File: config.mk
export PLATFORM = ihp-sg13g2
export DESIGN_NAME = stack_seq_ctrl
export DESIGN_NICKNAME = d
export VERILOG_FILES = /design/src/rtl/stack_seq_ctrl.sv
export SDC_FILE = /design/constraint.sdc
export NUM_CORES = 1
export LEC_CHECK = 0
export BUFFER_PORTS_ARGS = -buffer_cell sg13g2_buf_2
export CORE_AREA = 35 35 98 101
export DETAILED_ROUTE_END_ITERATION = 16
export DIE_AREA = 0 0 133 136
export GPL_ROUTABILITY_DRIVEN = 1
export GPL_TIMING_DRIVEN = 0
export PLACE_DENSITY = 0.81
export RECOVER_POWER = 100
export SETUP_SLACK_MARGIN = 0.15
export SYNTH_ARGS = -nofsm -noshare
export SYNTH_HDL_FRONTEND = slang
export SYNTH_SLANG_ARGS = --single-unit
File: constraint.sdc
create_clock -name clk -period 2.5 [get_ports clk]
set_clock_uncertainty 0.2 [all_clocks]
set_input_delay 0.25 -clock clk [delete_from_list [all_inputs] [get_ports clk]]
set_output_delay 0.25 -clock clk [all_outputs]
set_load 0.005 [all_outputs]
File: src/rtl/stack_seq_ctrl.sv
// Stack sequencer for CALL/RET/RTI/INT: splits PC and flags into stack words,
// owns the stack pointer and stalls the pipeline while words are moving.
module stack_seq_ctrl #(
    parameter int unsigned     PC_WORDS   = 2,
    parameter int unsigned     FLAG_WORDS = 1,
    parameter int unsigned     CNT_W      = 2,
    parameter int unsigned     SP_W       = 11,
    parameter logic [SP_W-1:0] SP_INIT    = {SP_W{1'b1}}
) (
    input  logic             clk,
    input  logic             reset,
    input  logic             start,
    input  logic [1:0]       op,
    input  logic             mem_ready,
    output logic             busy,
    output logic             push,
    output logic             pop,
    output logic [SP_W-1:0]  mem_addr,
    output logic [CNT_W-1:0] word_sel,
    output logic [SP_W-1:0]  sp,
    output logic             done
);

    typedef enum logic [0:0] {StIdle, StXfer} state_e;

    // Word counts carry one extra bit so N = 2**CNT_W stays representable.
    localparam logic [CNT_W:0] NShort = (CNT_W+1)'(PC_WORDS);
    localparam logic [CNT_W:0] NLong  = (CNT_W+1)'(PC_WORDS + FLAG_WORDS);
    localparam logic [CNT_W:0] CntOne = (CNT_W+1)'(1);
    localparam logic [SP_W-1:0] SpOne = SP_W'(1);

    state_e            state_q, state_d;
    logic [CNT_W-1:0]  idx_q, idx_d;
    logic [1:0]        op_q, op_d;
    logic [SP_W-1:0]   sp_q, sp_d;
    logic              done_q, done_d;

    logic              is_push;
    logic              last_word;
    logic [CNT_W:0]    n_words;
    logic [CNT_W:0]    rev_sel;

    // Decode of the latched op: word count, direction and last-word flag.
    always_comb begin
        n_words   = op_q[1] ? NLong : NShort;
        // CALL (00) and INT (11) push; RET (01) and RTI (10) pop.
        is_push   = (op_q[0] == op_q[1]);
        last_word = ({1'b0, idx_q} == (n_words - CntOne));
        rev_sel   = n_words - CntOne - {1'b0, idx_q};
    end

    // Outputs decoded from registered state only.
    always_comb begin
        busy     = (state_q == StXfer);
        push     = (state_q == StXfer) && is_push;
        pop      = (state_q == StXfer) && !is_push;
        // Pops walk the fields in reverse so a pop sequence undoes a push sequence.
        word_sel = is_push ? idx_q : rev_sel[CNT_W-1:0];
        mem_addr = is_push ? sp_q : sp_q + SpOne;
        sp       = sp_q;
        done     = done_q;
    end

    // Next-state logic: accept start in IDLE, step one word per ready cycle in XFER.
    always_comb begin
        state_d = state_q;
        idx_d   = idx_q;
        op_d    = op_q;
        sp_d    = sp_q;
        done_d  = 1'b0;
        unique case (state_q)
            StIdle: begin
                if (start) begin
                    op_d    = op;
                    idx_d   = '0;
                    state_d = StXfer;
                end
            end
            StXfer: begin
                if (mem_ready) begin
                    sp_d  = is_push ? sp_q - SpOne : sp_q + SpOne;
                    idx_d = idx_q + CNT_W'(1);
                    if (last_word) begin
                        state_d = StIdle;
                        done_d  = 1'b1;
                    end
                end
            end
            default: state_d = StIdle;
        endcase
    end

    // State registers with synchronous active-low reset.
    always_ff @(posedge clk) begin
        if (!reset) begin
            state_q <= StIdle;
            idx_q   <= '0;
            op_q    <= 2'b00;
            sp_q    <= SP_INIT;
            done_q  <= 1'b0;
        end else begin
            state_q <= state_d;
            idx_q   <= idx_d;
            op_q    <= op_d;
            sp_q    <= sp_d;
            done_q  <= done_d;
        end
    end

endmodule

==> results by stage, run 1 <==
STA:
- The final clock period utilization by the worst path is 79.6%.
- Setup repair after global routing left no endpoint under its margin.
- Measured against its own limit, the worst slew margin works out to 81.8%.
- At the pin with the least slew margin, the transition time is 0.455 ns.
- In the post-route analysis, the smallest setup slack over all paths is 0.510 ns.
- The clock period could shrink to 1.99 ns.
- The final count of pins violating max slew came to 0.
- After routing, the total negative slack on setup checks comes to 0 ns.
- Static timing analysis puts the maximum clock frequency at 0.503 GHz.
- The max-fanout violation count was 0.
- Setup violations remaining at the end of the flow were counted as 0.
- The number of failing hold endpoints at the final stage came to 0.

Global routing:
- The first global-routing pass estimated 7.03 mm of wire.
- The number of antenna violations at the first check in global routing came to 0.
- Entering global routing, the biggest net connects 9 pins.
- The overall fraction of global-route tracks in use is 3.56%.
- The aggregate global routing overflow is 0.
- The via count of the first global-routing pass is 1065.

Yosys:
- The flop and latch count out of synthesis is 17.
- The largest area contributor in the netlist is dfrbpq_1.
- Each instance of the synthesized netlist takes up on average 14.6 sq um.
- In the post-synthesis netlist, the biggest area contributors are dfrbpq_1 (40%), xnor2_1 (9.7%), nand2_1 (8.0%).
- The cell area after technology mapping is 2090 sq um.
- The portion of the post-synthesis area used by sequential elements is 39.9%.
- The share of the synthesized area in the top cell type is 39.9%.
- The Yosys warning count is 1.
- After synthesis, the netlist uses 29 different library cells.
- Synthesis handed over a netlist of 143 instances.

Drt:
- Wire segments on Metal4 add up to 107 um in the final route.
- For this block, the via count after detailed routing is 1114.
- Wire segments on Metal3 add up to 2.05 mm in the final route.
- The Metal2 layer wirelength in the final routing is 2.41 mm.
- The final layout contains routed wiring with a total length of 4.56 mm.
- The violation count after the first detailed-routing iteration is 47.
- The number of vias per cell is 5.43.
- The per-cell routed wire length is 22.3 um.
- The count of nets left with antenna violations once routing finished came out at 0.
- For this run, the detailed router's first-pass iteration total came to 4.
- In this run the top signal layer used is Metal4.
- The DRC violation count after routing is 0.

Min path:
- The classification of the worst-slack hold path is input port to flip-flop.
- The path with the worst hold slack has its endpoint at op_q[0].
- Counting instances, the worst hold path has a depth of 3.
- The startpoint identified for the worst hold timing path is op[0].

Layout:
- The number of nets in the finished design is 210.
- The layout overhead on the synthesized area is 20.8%.
- Cells with a size suffix above 1 make up 5.85% of the layout.
- Across the whole layout, storage elements account for 833 sq um.
- The number of filler instances in the final layout is 218.
- The total inserted antenna cells is 0.
- Once layout is done, the placed cells without fillers occupy 2520 sq um.
- The finished layout holds 205 standard cells, fillers aside.
- The multi-input combinational cells in the finished layout cover a total of 1130 sq um.

Die:
- 34 I/O pins were placed.
- The die height is 136 um.
- The die covers 18100 sq um.
- In this run the standard cell core region covers 3800 sq um.
- For this configuration, the core starts out at a cell density of 54.9%.
- The row count is 16.
- The flow inserted 0 tap cells.
- From left edge to right edge, the die measures 133 um.

Power and ir drop:
- The cell area power density is 229 nW/um^2.
- The leakage power total is 87.9 nW.
- For this design the total switching power over the nets is 0.000132 W.
- In this run, the clock network consumes 18.4% of the power.
- The post-route total power is 0.000577 W.
- The part of the total power dissipated in sequential elements is 63.2%.
- The switching part of the total power is 22.8%.
- IR analysis of the VDD net gives a maximum drop of 3.25 mV.
- The design internal power is 0.000445 W.
- The part of the total power dissipated in combinational logic is 18.4%.

Placed design:
- The post-placement cell area is 2540 sq um.
- The number of cells after detailed placement is 197.
- The count of port buffers added during placement is 33.
- The worst setup timing slack at the placement stage is 0.879 ns.
- Once detailed placement completed, the half-perimeter wirelength came to 3.81 mm.
- The final weighted congestion of routability-driven global placement is 0.512.

CTS:
- The H-tree was split into 2 levels.
- The tree built by TritonCTS fans out to 17 sinks.
- Clock-pin slew was measured on the worst setup and hold paths at 0.06 ns.
- The insertion delay of the later-clocked pin in the worst-skew pair is 0.19 ns.
- The quantity of gates resized following cts is 0.
- The clock tree root driver cell is buf_2.
- The number of post-CTS setup repair buffers is 0.
- The number of hold buffers added after CTS was 0.
- TritonCTS built the clock tree.
- In this run the deepest clock path goes through 2 buffers.
- Clock tree synthesis inserted a total of 5 buffers.

Setup path:
- The worst endpoint data arrival time is 1.54 ns.
- Measured in cells, the most critical reg-to-reg path has a length of 6.
- For flop-to-flop paths, the worst setup slack is 0.78 ns.
- The maximum fanout along the worst path is 8.
- STA puts the critical path data required time at 2.05 ns.
- The capturing element type of the critical path is an output pin.
- The critical path in this run is classified as flip-flop to output pin.
- The startpoint type of the worst setup path is a flip-flop.
- The capturing point of the worst reg2reg path is sp[9].
- The startpoint identified for the worst register-to-register timing path is op_q[1].

Outcome:
- The flow ran to the end, and the final reports show no timing, DRC or antenna violations.

Job:
- The number of max-cap violations is 0.
## routing by layer
metal   GRT usage [%]  vias up
Metal1              -      596
Metal2           9.08      492
Metal3           5.59       26
Metal4              0        0
Metal5              0        -
## layout by cell type, fill, tap and decap left out
cell type,count
a21oi_1,8
a221oi_1,1
a22oi_1,3
and2_1,2
and3_1,1
buf_1,40
buf_2,11
dfrbpq_1,17
inv_1,8
mux2_1,1
mux2_2,1
nand2_1,23
nand2b_1,4
nand3_1,4
nand3b_1,1
nand4_1,4
nor2_1,12
nor2b_1,1
nor3_1,11
nor4_1,2
o21ai_1,8
or2_1,1
or3_1,1
or4_1,1
tiehi,17
xnor2_1,14
xor2_1,8
## worst max-delay path, stage by stage (launching register included)
cell	delay, ns
dfrbpq_1	0.27
xnor2_1	0.12
buf_1	0.17
nor4_1	0.43
nand3_1	0.17
xnor2_1	0.11
buf_1	0.08
## cell families (layout without fill, tap and decap cells)
kind of cell           after synthesis  in the layout  synth area share (%)
other                                1             17                 0.348
multiplexers                         2              2                  1.83
XOR/XNOR                            22             22                  15.3
AO/OA/AOI/OAI                       20             20                  9.21
flip-flops                          17             17                  39.9
AND/OR/NAND/NOR                     68             68                  28.3
buffers and inverters               13             59                  5.04
## power by group through the flow
stage          Combinational, W  Clock (W)  Sequential, W
5_1_grt                0.000121   0.000123       0.000365
3_3_place_gp           0.000114          0       0.000369
2_1_floorplan         0.0000683          0       0.000368
3_5_place_dp           0.000120          0       0.000370
6_report               0.000106   0.000106       0.000364
4_1_cts                0.000120   0.000111       0.000364
## per-stage QoR
step                hold slack (ns)  utilization, %
floorplan                    0.0887               -
global placement              0.106            65.8
detailed placement            0.113            66.7
CTS                          0.0163            68.4
global route                 0.0111            66.3
finish                       0.0324            66.3
## synthesized netlist by cell type (all sizes together)
master  count
and3        1
nand2b      4
dfrbpq     17
nand3b      1
or3         1
mux2        2
nor4        2
nor3       11
nor2       12
a21oi       8
a22oi       3
or4         1
nand4       4
and2        2
tiehi       1
nor2b       1
inv         5
or2         1
nand3       4
nand2      23
xor2        8
a221oi      1
xnor2      14
buf         8
o21ai       8
## cell type report
class / count / share of cell area, %
Buffer: 8 / 2.38
Inverter: 5 / 1.08
Clock buffer: 5 / 1.80
Clock inverter: 3 / 0.648
Multi-Input combinational cell: 112 / 44.9
Tie cell: 17 / 4.90
Timing Repair Buffer: 38 / 11.3
Sequential cell: 17 / 33.0
## flip-flops by register name, summed over array words and instances, names as in the netlist
name and cells:
op_q 2, busy 1, idx_q 2, done 1
sp 11
## worst max-delay path by stage
| stage | startpoint | end | slack [ns] | cells past startpoint |
|---|---|---|---|---|
| after global routing | op_q[1] | mem_addr[10] | 0.34 | 6 |
| after CTS | op_q[1] | mem_addr[10] | 0.65 | 6 |
| after floorplan | op_q[1] | mem_addr[5] | 1.10 | 4 |
| final | op_q[1] | mem_addr[10] | 0.51 | 6 |
| after detailed placement | op_q[1] | mem_addr[10] | 0.88 | 6 |
| after global placement | op_q[1] | mem_addr[5] | 0.88 | 5 |
Power figures use the tool's default switching activity.
==> run 2, diff against run 1 <==
- CORE_AREA: 35 35 98 101 -> 35 35 99 102
- DIE_AREA: 0 0 133 136 -> 0 0 134 137
- PLACE_DENSITY: 0.81 -> 0.79
- clock period: 2.5 -> 2 ns (I/O delays scaled with it)
==> results by stage, run 2 (synthesis results as in run 1) <==
Job:
- The tool flagged a number of max-cap violations equal to 0.

Setup path:
- The capturing element of the worst setup path is mem_addr[10].
- The worst setup slack for register-to-register paths is 0.34 ns.
- The launch instance of the worst register-to-register path is busy.
- The worst setup path is of the flip-flop to output pin kind.
- The worst endpoint data arrival time is 1.36 ns.
- The capturing point of the worst reg2reg path is sp[7].
- The maximum fanout along the worst path is 8.
- STA classifies the critical path endpoint as an output pin.
- The most critical setup path has its startpoint at op_q[1].
- The number of cells on the worst reg-to-reg path is 7.
- The required time reported for the critical path endpoint is 1.60 ns.
- STA classifies the critical path startpoint as a flip-flop.

Placed design:
- Once placement finished, the instance area stood at 2540 sq um.
- After legalization and detailed placement, the total HPWL measured 4.00 mm.
- The count of port buffers added during placement is 33.
- The congestion estimate from routability-driven global placement came to 0.494.

Layout:
- The net count of the finished layout is 213.
- For this run, the share of the core covered by cells in the final layout is 67.4%.
- The total inserted antenna cells is 0.
- Counting the fill cells in the layout gives 220.
- In the final layout, the share of cells above drive strength 1 is 9.62%.
- The commonest non-fill, non-tap cell in the layout is buf_1.
- After routing the design area is 2600 sq um.
- The number of flip-flops under the largest register name is 11.
- The library cells used most frequently in the layout, excluding fill and tap cells, are buf_1 (35), nand2_1 (23), dfrbpq_1 (17), tiehi (17), buf_2 (16).
- The layout overhead on the synthesized area is 24.8%.

Global routing:
- The first-pass GRT wire length is 7.14 mm.
- In the global route stage, overall resource usage came out at 3.57%.
- For this run the aggregate overflow at the end of global routing stands at 0.
- The maximum number of pins on one net before global-route repair is 9.
- The via count of the first global-routing pass was 1068.
- The number of antenna violations at the first check in global routing is 0.

Die:
- After floorplanning, the core was sized to cover 3860 sq um.
- The starting utilization of the core area is 54.0%.
- The floorplan has 16 rows.
- The flow inserted 0 tap cells.
- The die extent in x is 134 um.
- The total I/O pin count is 34.
- The die area is 18400 sq um.
- The die height is 137 um.

CTS:
- The clock tree from TritonCTS is built.
- Counting along the longest clock path gives a buffer depth of 2.
- The number of H-tree branching levels is 2.
- Buffers inserted during clock tree synthesis total 5.
- The insertion delay of the later-clocked pin in the worst-skew pair is 0.19 ns.
- Clock-pin slew was measured on the worst setup and hold paths at 0.06 ns.
- The root buffer cell chosen for the clock tree is buf_2.
- For this design, the sink count on the clock tree is 17.

Drt:
- The detailed-route via count is 1147.
- Dividing the detail-routed wire length by the instance count gives 23.9 um.
- The detailed router finished its first iteration with 100 violations.
- In this run the remaining antenna-violating nets after routing total 0.
- The pre-antenna-repair detailed-routing pass consisted of 4 iterations.
- The routed design has 4.98 mm of wire.
- The number of vias per cell is 5.51.
- The DRC violation count after routing is 0.

STA:
- Dividing the final minimum period by the clock period gives 88.0%.
- The worst path needs 1.76 ns of the cycle, external delays included.
- The timing-limited maximum frequency is 0.568 GHz.
- Setup repair after global routing left no endpoint under its margin.
- The final setup violation count is 0.
- The accumulated negative setup slack is 0 ns.
- The max-fanout violation count is 0.
- The transition time at the pin with the least slew margin is 0.278 ns.
- The final count of pins violating max slew is 0.
- The number of failing hold endpoints at the final stage is 0.
- In this run the tightest slew margin relative to its limit is 88.9%.

Power and ir drop:
- The maximum ir drop on the vdd rail is 3.22 mV.
- The analysis attributes to cell leakage a power of 87.3 nW.
- Dividing total power by cell area gives a power density of 283 nW/um^2.

Min path:
- The number of cells traversed by the worst hold path is 3.
- The classification of the worst-slack hold path is input port to flip-flop.

Outcome:
- The flow ran to the end, and the final reports show no timing, DRC or antenna violations.
run 2: area by class of cell:
type / instances / area (sq um) / share of cell area (%)
timing repair buffer: 41 / 334 / 12.8
sequential: 17 / 833 / 32.0
inverter: 5 / 27.2 / 1.05
clock buffer: 5 / 45.4 / 1.74
clock inverter: 3 / 16.3 / 0.627
buffer: 8 / 68.9 / 2.65
tie: 17 / 123 / 4.74
multi-input combinational: 112 / 1160 / 44.4
run 2: how the worst min path moves through the flow:
stage                   start  endpoint  slack [ns]
CTS                 mem_ready  idx_q[1]        0.03
global route        mem_ready  idx_q[1]        0.04
finish              mem_ready  idx_q[1]        0.04
floorplan            idx_q[1]  idx_q[1]        0.09
global placement     idx_q[1]  idx_q[1]        0.11
detailed placement   idx_q[1]  idx_q[1]        0.12
run 2: layer usage:
metal / GRT usage, % / wire [um] / up-vias
Metal5: 0 / 0 / -
Metal4: 0 / 140 / 0
Metal1: - / - / 605
Metal3: 5.42 / 1960 / 23
Metal2: 9.22 / 2880 / 519
run 2: repair_timing:
action,CTS,global route
setup buffers,0,1
endpoints found under the hold margin,2,0
hold buffers,2,0
pin swaps,0,1
endpoints found under the setup margin,1,4
gates resized for setup,1,2
run 2: through the flow:
stage	setup WS, ns	total power, W	instances	hold slack (ns)
5_1_grt	0.106	0.000772	208	0.0358
3_5_place_dp	0.379	0.000614	197	0.119
6_report	0.240	0.000738	208	0.0401
2_1_floorplan	0.598	0.000546	159	0.0887
3_3_place_gp	0.427	0.000604	192	0.108
4_1_cts	0.177	0.000751	207	0.0321
run 2: power by group:
group          total [W]  internal (W)  switching, W
combinational   0.000146     0.0000650     0.0000806
clock           0.000137     0.0000543     0.0000826
sequential      0.000455      0.000444     0.0000110
total           0.000738      0.000564      0.000174
run 2: worst max-delay path, stage by stage, from the launching register on:
cell and delay (ns):
dfrbpq_1 0.26, xnor2_1 0.13, buf_1 0.19, nor4_2 0.16
buf_2 0.14, nand3_1 0.10, xnor2_1 0.10, buf_1 0.08
==> run 3, diff against run 2 <==
- CTS_BUF_LIST: not set -> sg13g2_buf_16
- SKIP_CTS_REPAIR_TIMING: not set -> 1
==> results by stage, run 3 (synthesis results as in run 1) <==
Outcome:
- The run finished with clean final reports.

Setup path:
- The type of the worst setup path is flip-flop to output pin.
- The capturing element of the worst setup path is mem_addr[5].
- The maximum fanout along the worst path is 8.
- The capturing point of the worst reg2reg path is sp[7].
- On the worst path, the slowest cell contributes a delay of 0.34 ns.
- The worst endpoint data arrival time is 1.37 ns.
- The cell family contributing the most delay on the critical path is simple AND/OR/NAND/NOR gates.
- The critical path contains buffers and inverters numbering 2 combined.
- The slowest cell on the critical path is nor3_1.
- The capturing element type of the critical path is an output pin.
- For the worst setup path, the data required time is 1.60 ns.
- For flop-to-flop paths, the worst setup slack is 0.33 ns.
- The critical path starts at op_q[1].
- In this run the number of cells on the critical path is 6.
- The signal on the critical path passes through xnor2_1, buf_1, nor3_1, nand2_1, xnor2_1, buf_1.
- The worst register-to-register path begins at busy.
- The number of cells on the worst reg-to-reg path is 7.
- The startpoint type of the worst setup path is a flip-flop.

Layout:
- Once layout is complete, the utilization of the core stands at 70.5%.
- The sequential cells in the finished layout cover a total of 833 sq um.
- The ratio of cells with drive above 1 in the final layout is 6.83%.
- The layout has 202 filler cells.
- 0 antenna diodes ended up in the layout.
- The multi-input combinational cells in the finished layout cover a total of 1140 sq um.
- The layout overhead on the synthesized area is 30.5%.
- The number of flip-flops under the largest register name is 11.
- The number of nets in the finished design is 210.
- The commonest non-fill, non-tap cell in the layout is buf_1.
- In the layout the commonest cells are buf_1 (38), nand2_1 (23), dfrbpq_1 (17), tiehi (17), xnor2_1 (14).

Global routing:
- The number of antenna violations at the first check in global routing was 0.
- The first-pass GRT wire length is 7.20 mm.
- The maximum number of pins on one net before global-route repair is 9.
- The overall fraction of global-route tracks in use is 3.59%.
- The via count of the first global-routing pass came to 1073.
- The aggregate global routing overflow is 0.

Die:
- The die height is 137 um.
- For this configuration, the core starts out at a cell density of 54.0%.
- The row count is 16.
- The total area inside the core boundary comes to 3860 sq um.
- The floorplan step set the die width to 134 um.
- For this design the top-level I/O count stands at 34.
- The die area is 18400 sq um.
- The count of inserted tapcells is 0.

Power and ir drop:
- Dividing total power by cell area gives a power density of 401 nW/um^2.
- The maximum ir drop on the vdd rail is 3.31 mV.
- The analysis attributes to cell leakage a power of 86.0 nW.

Min path:
- The start point of the worst hold path is op[0].
- The min-delay analysis places its worst path in the category input port to flip-flop.

Drt:
- The per-cell routed wire length is 24.2 um.
- The number of vias per cell is 5.54.
- The routed layout has 1135 vias.
- The number of routed nets with antenna violations is 0.
- The violation count after the first detailed-routing iteration is 85.
- The total length of routed wires is 4.95 mm.
- In the routed design, unresolved DRC markers number 0.
- The first-pass iteration count of the detailed router is 4.

CTS:
- Clock latency on the worst-skew pair, taken at its later pin, is 0.13 ns.
- The clock tree root driver cell is buf_16.
- For this design, the sink count on the clock tree is 17.
- TritonCTS built the clock tree.
- The clock tree synthesis step divided the H-tree into 2 levels.
- Clock-pin slew was measured on the worst setup and hold paths at 0.02 ns.
- Counting along the longest clock path gives a buffer depth of 2.
- Buffers inserted during clock tree synthesis total 5.

STA:
- The final clock period utilization by the worst path is 88.3%.
- Derived from the worst setup path, the maximum achievable clock frequency is 0.566 GHz.
- The clock period could shrink to 1.77 ns.
- Adding up every negative setup slack in the final design gives 0 ns.
- The number of failing hold endpoints at the final stage was 0.
- The final count of pins violating max slew is 0.
- The final setup violation count is 0.
- The max-fanout violation count was 0.
- Headroom to the max-slew limit came out at 85.9%.
- On the final layout, the worst hold slack is 0.0435 ns.
- The transition time at the pin with the least slew margin is 0.354 ns.
- Setup repair after global routing left no endpoint under its margin.

Placed design:
- The HPWL after detailed placement is 4.00 mm.
- The final weighted congestion of routability-driven global placement is 0.494.
- The count of port buffers added during placement is 33.

Job:
- The tool flagged a number of max-cap violations equal to 0.
==> run 3: cell types whose count changed in the layout (fill, tap and decap cells not counted), sizes merged <==
| cell | delta |
|---|---|
| buf | -1 |
| dlygate4sd3 | -2 |
==> run 3: per-stage QoR <==
step	setup slack, ns	instance area, sq um	power (W)	instances
after floorplan	0.598	2200	0.000546	159
after global placement	0.427	2500	0.000604	192
after detailed placement	0.379	2540	0.000614	197
after CTS	0.223	2780	0.00111	205
after global routing	0.126	2720	0.00113	205
final	0.233	2720	0.00109	205
==> run 3: worst min-delay path by stage <==
| stage | endpoint | slack [ns] | cells after the start |
|---|---|---|---|
| after floorplan | idx_q[1] | 0.09 | 2 |
| after global placement | idx_q[1] | 0.11 | 2 |
| after detailed placement | idx_q[1] | 0.12 | 2 |
| after CTS | op_q[0] | 0.04 | 3 |
| after global routing | op_q[0] | 0.06 | 3 |
| final | op_q[0] | 0.04 | 3 |
==> run 3: worst reg2reg max path: stages, from the launching register on <==
cell and delay, ns:
dfrbpq_1 0.25, nand2_1 0.13, dlygate4sd3_1 0.44, buf_1 0.17, nor2_1 0.09, a22oi_1 0.09, xor2_1 0.12, nand2_1 0.05
==> run 3: layout make-up <==
cell class	count	area share [%]
Multi-Input combinational cell	112	41.9
Sequential cell	17	30.6
Timing Repair Buffer	38	10.5
Clock buffer	5	8.33
Tie cell	17	4.53
Buffer	8	2.53
Inverter	5	0.999
Clock inverter	3	0.600
==> run 3: power by group <==
part	internal [W]	switching [W]
Sequential	0.000448	0.0000112
Clock	0.000368	0.000127
Combinational	0.0000592	0.0000789
Total	0.000875	0.000217
==> run 3: routing by layer <==
layer	track usage [%]	up-vias	wire (um)
Metal1	-	600	-
Metal5	0	-	0
Metal2	9.34	505	2890
Metal3	5.36	30	1940
Metal4	0	0	130
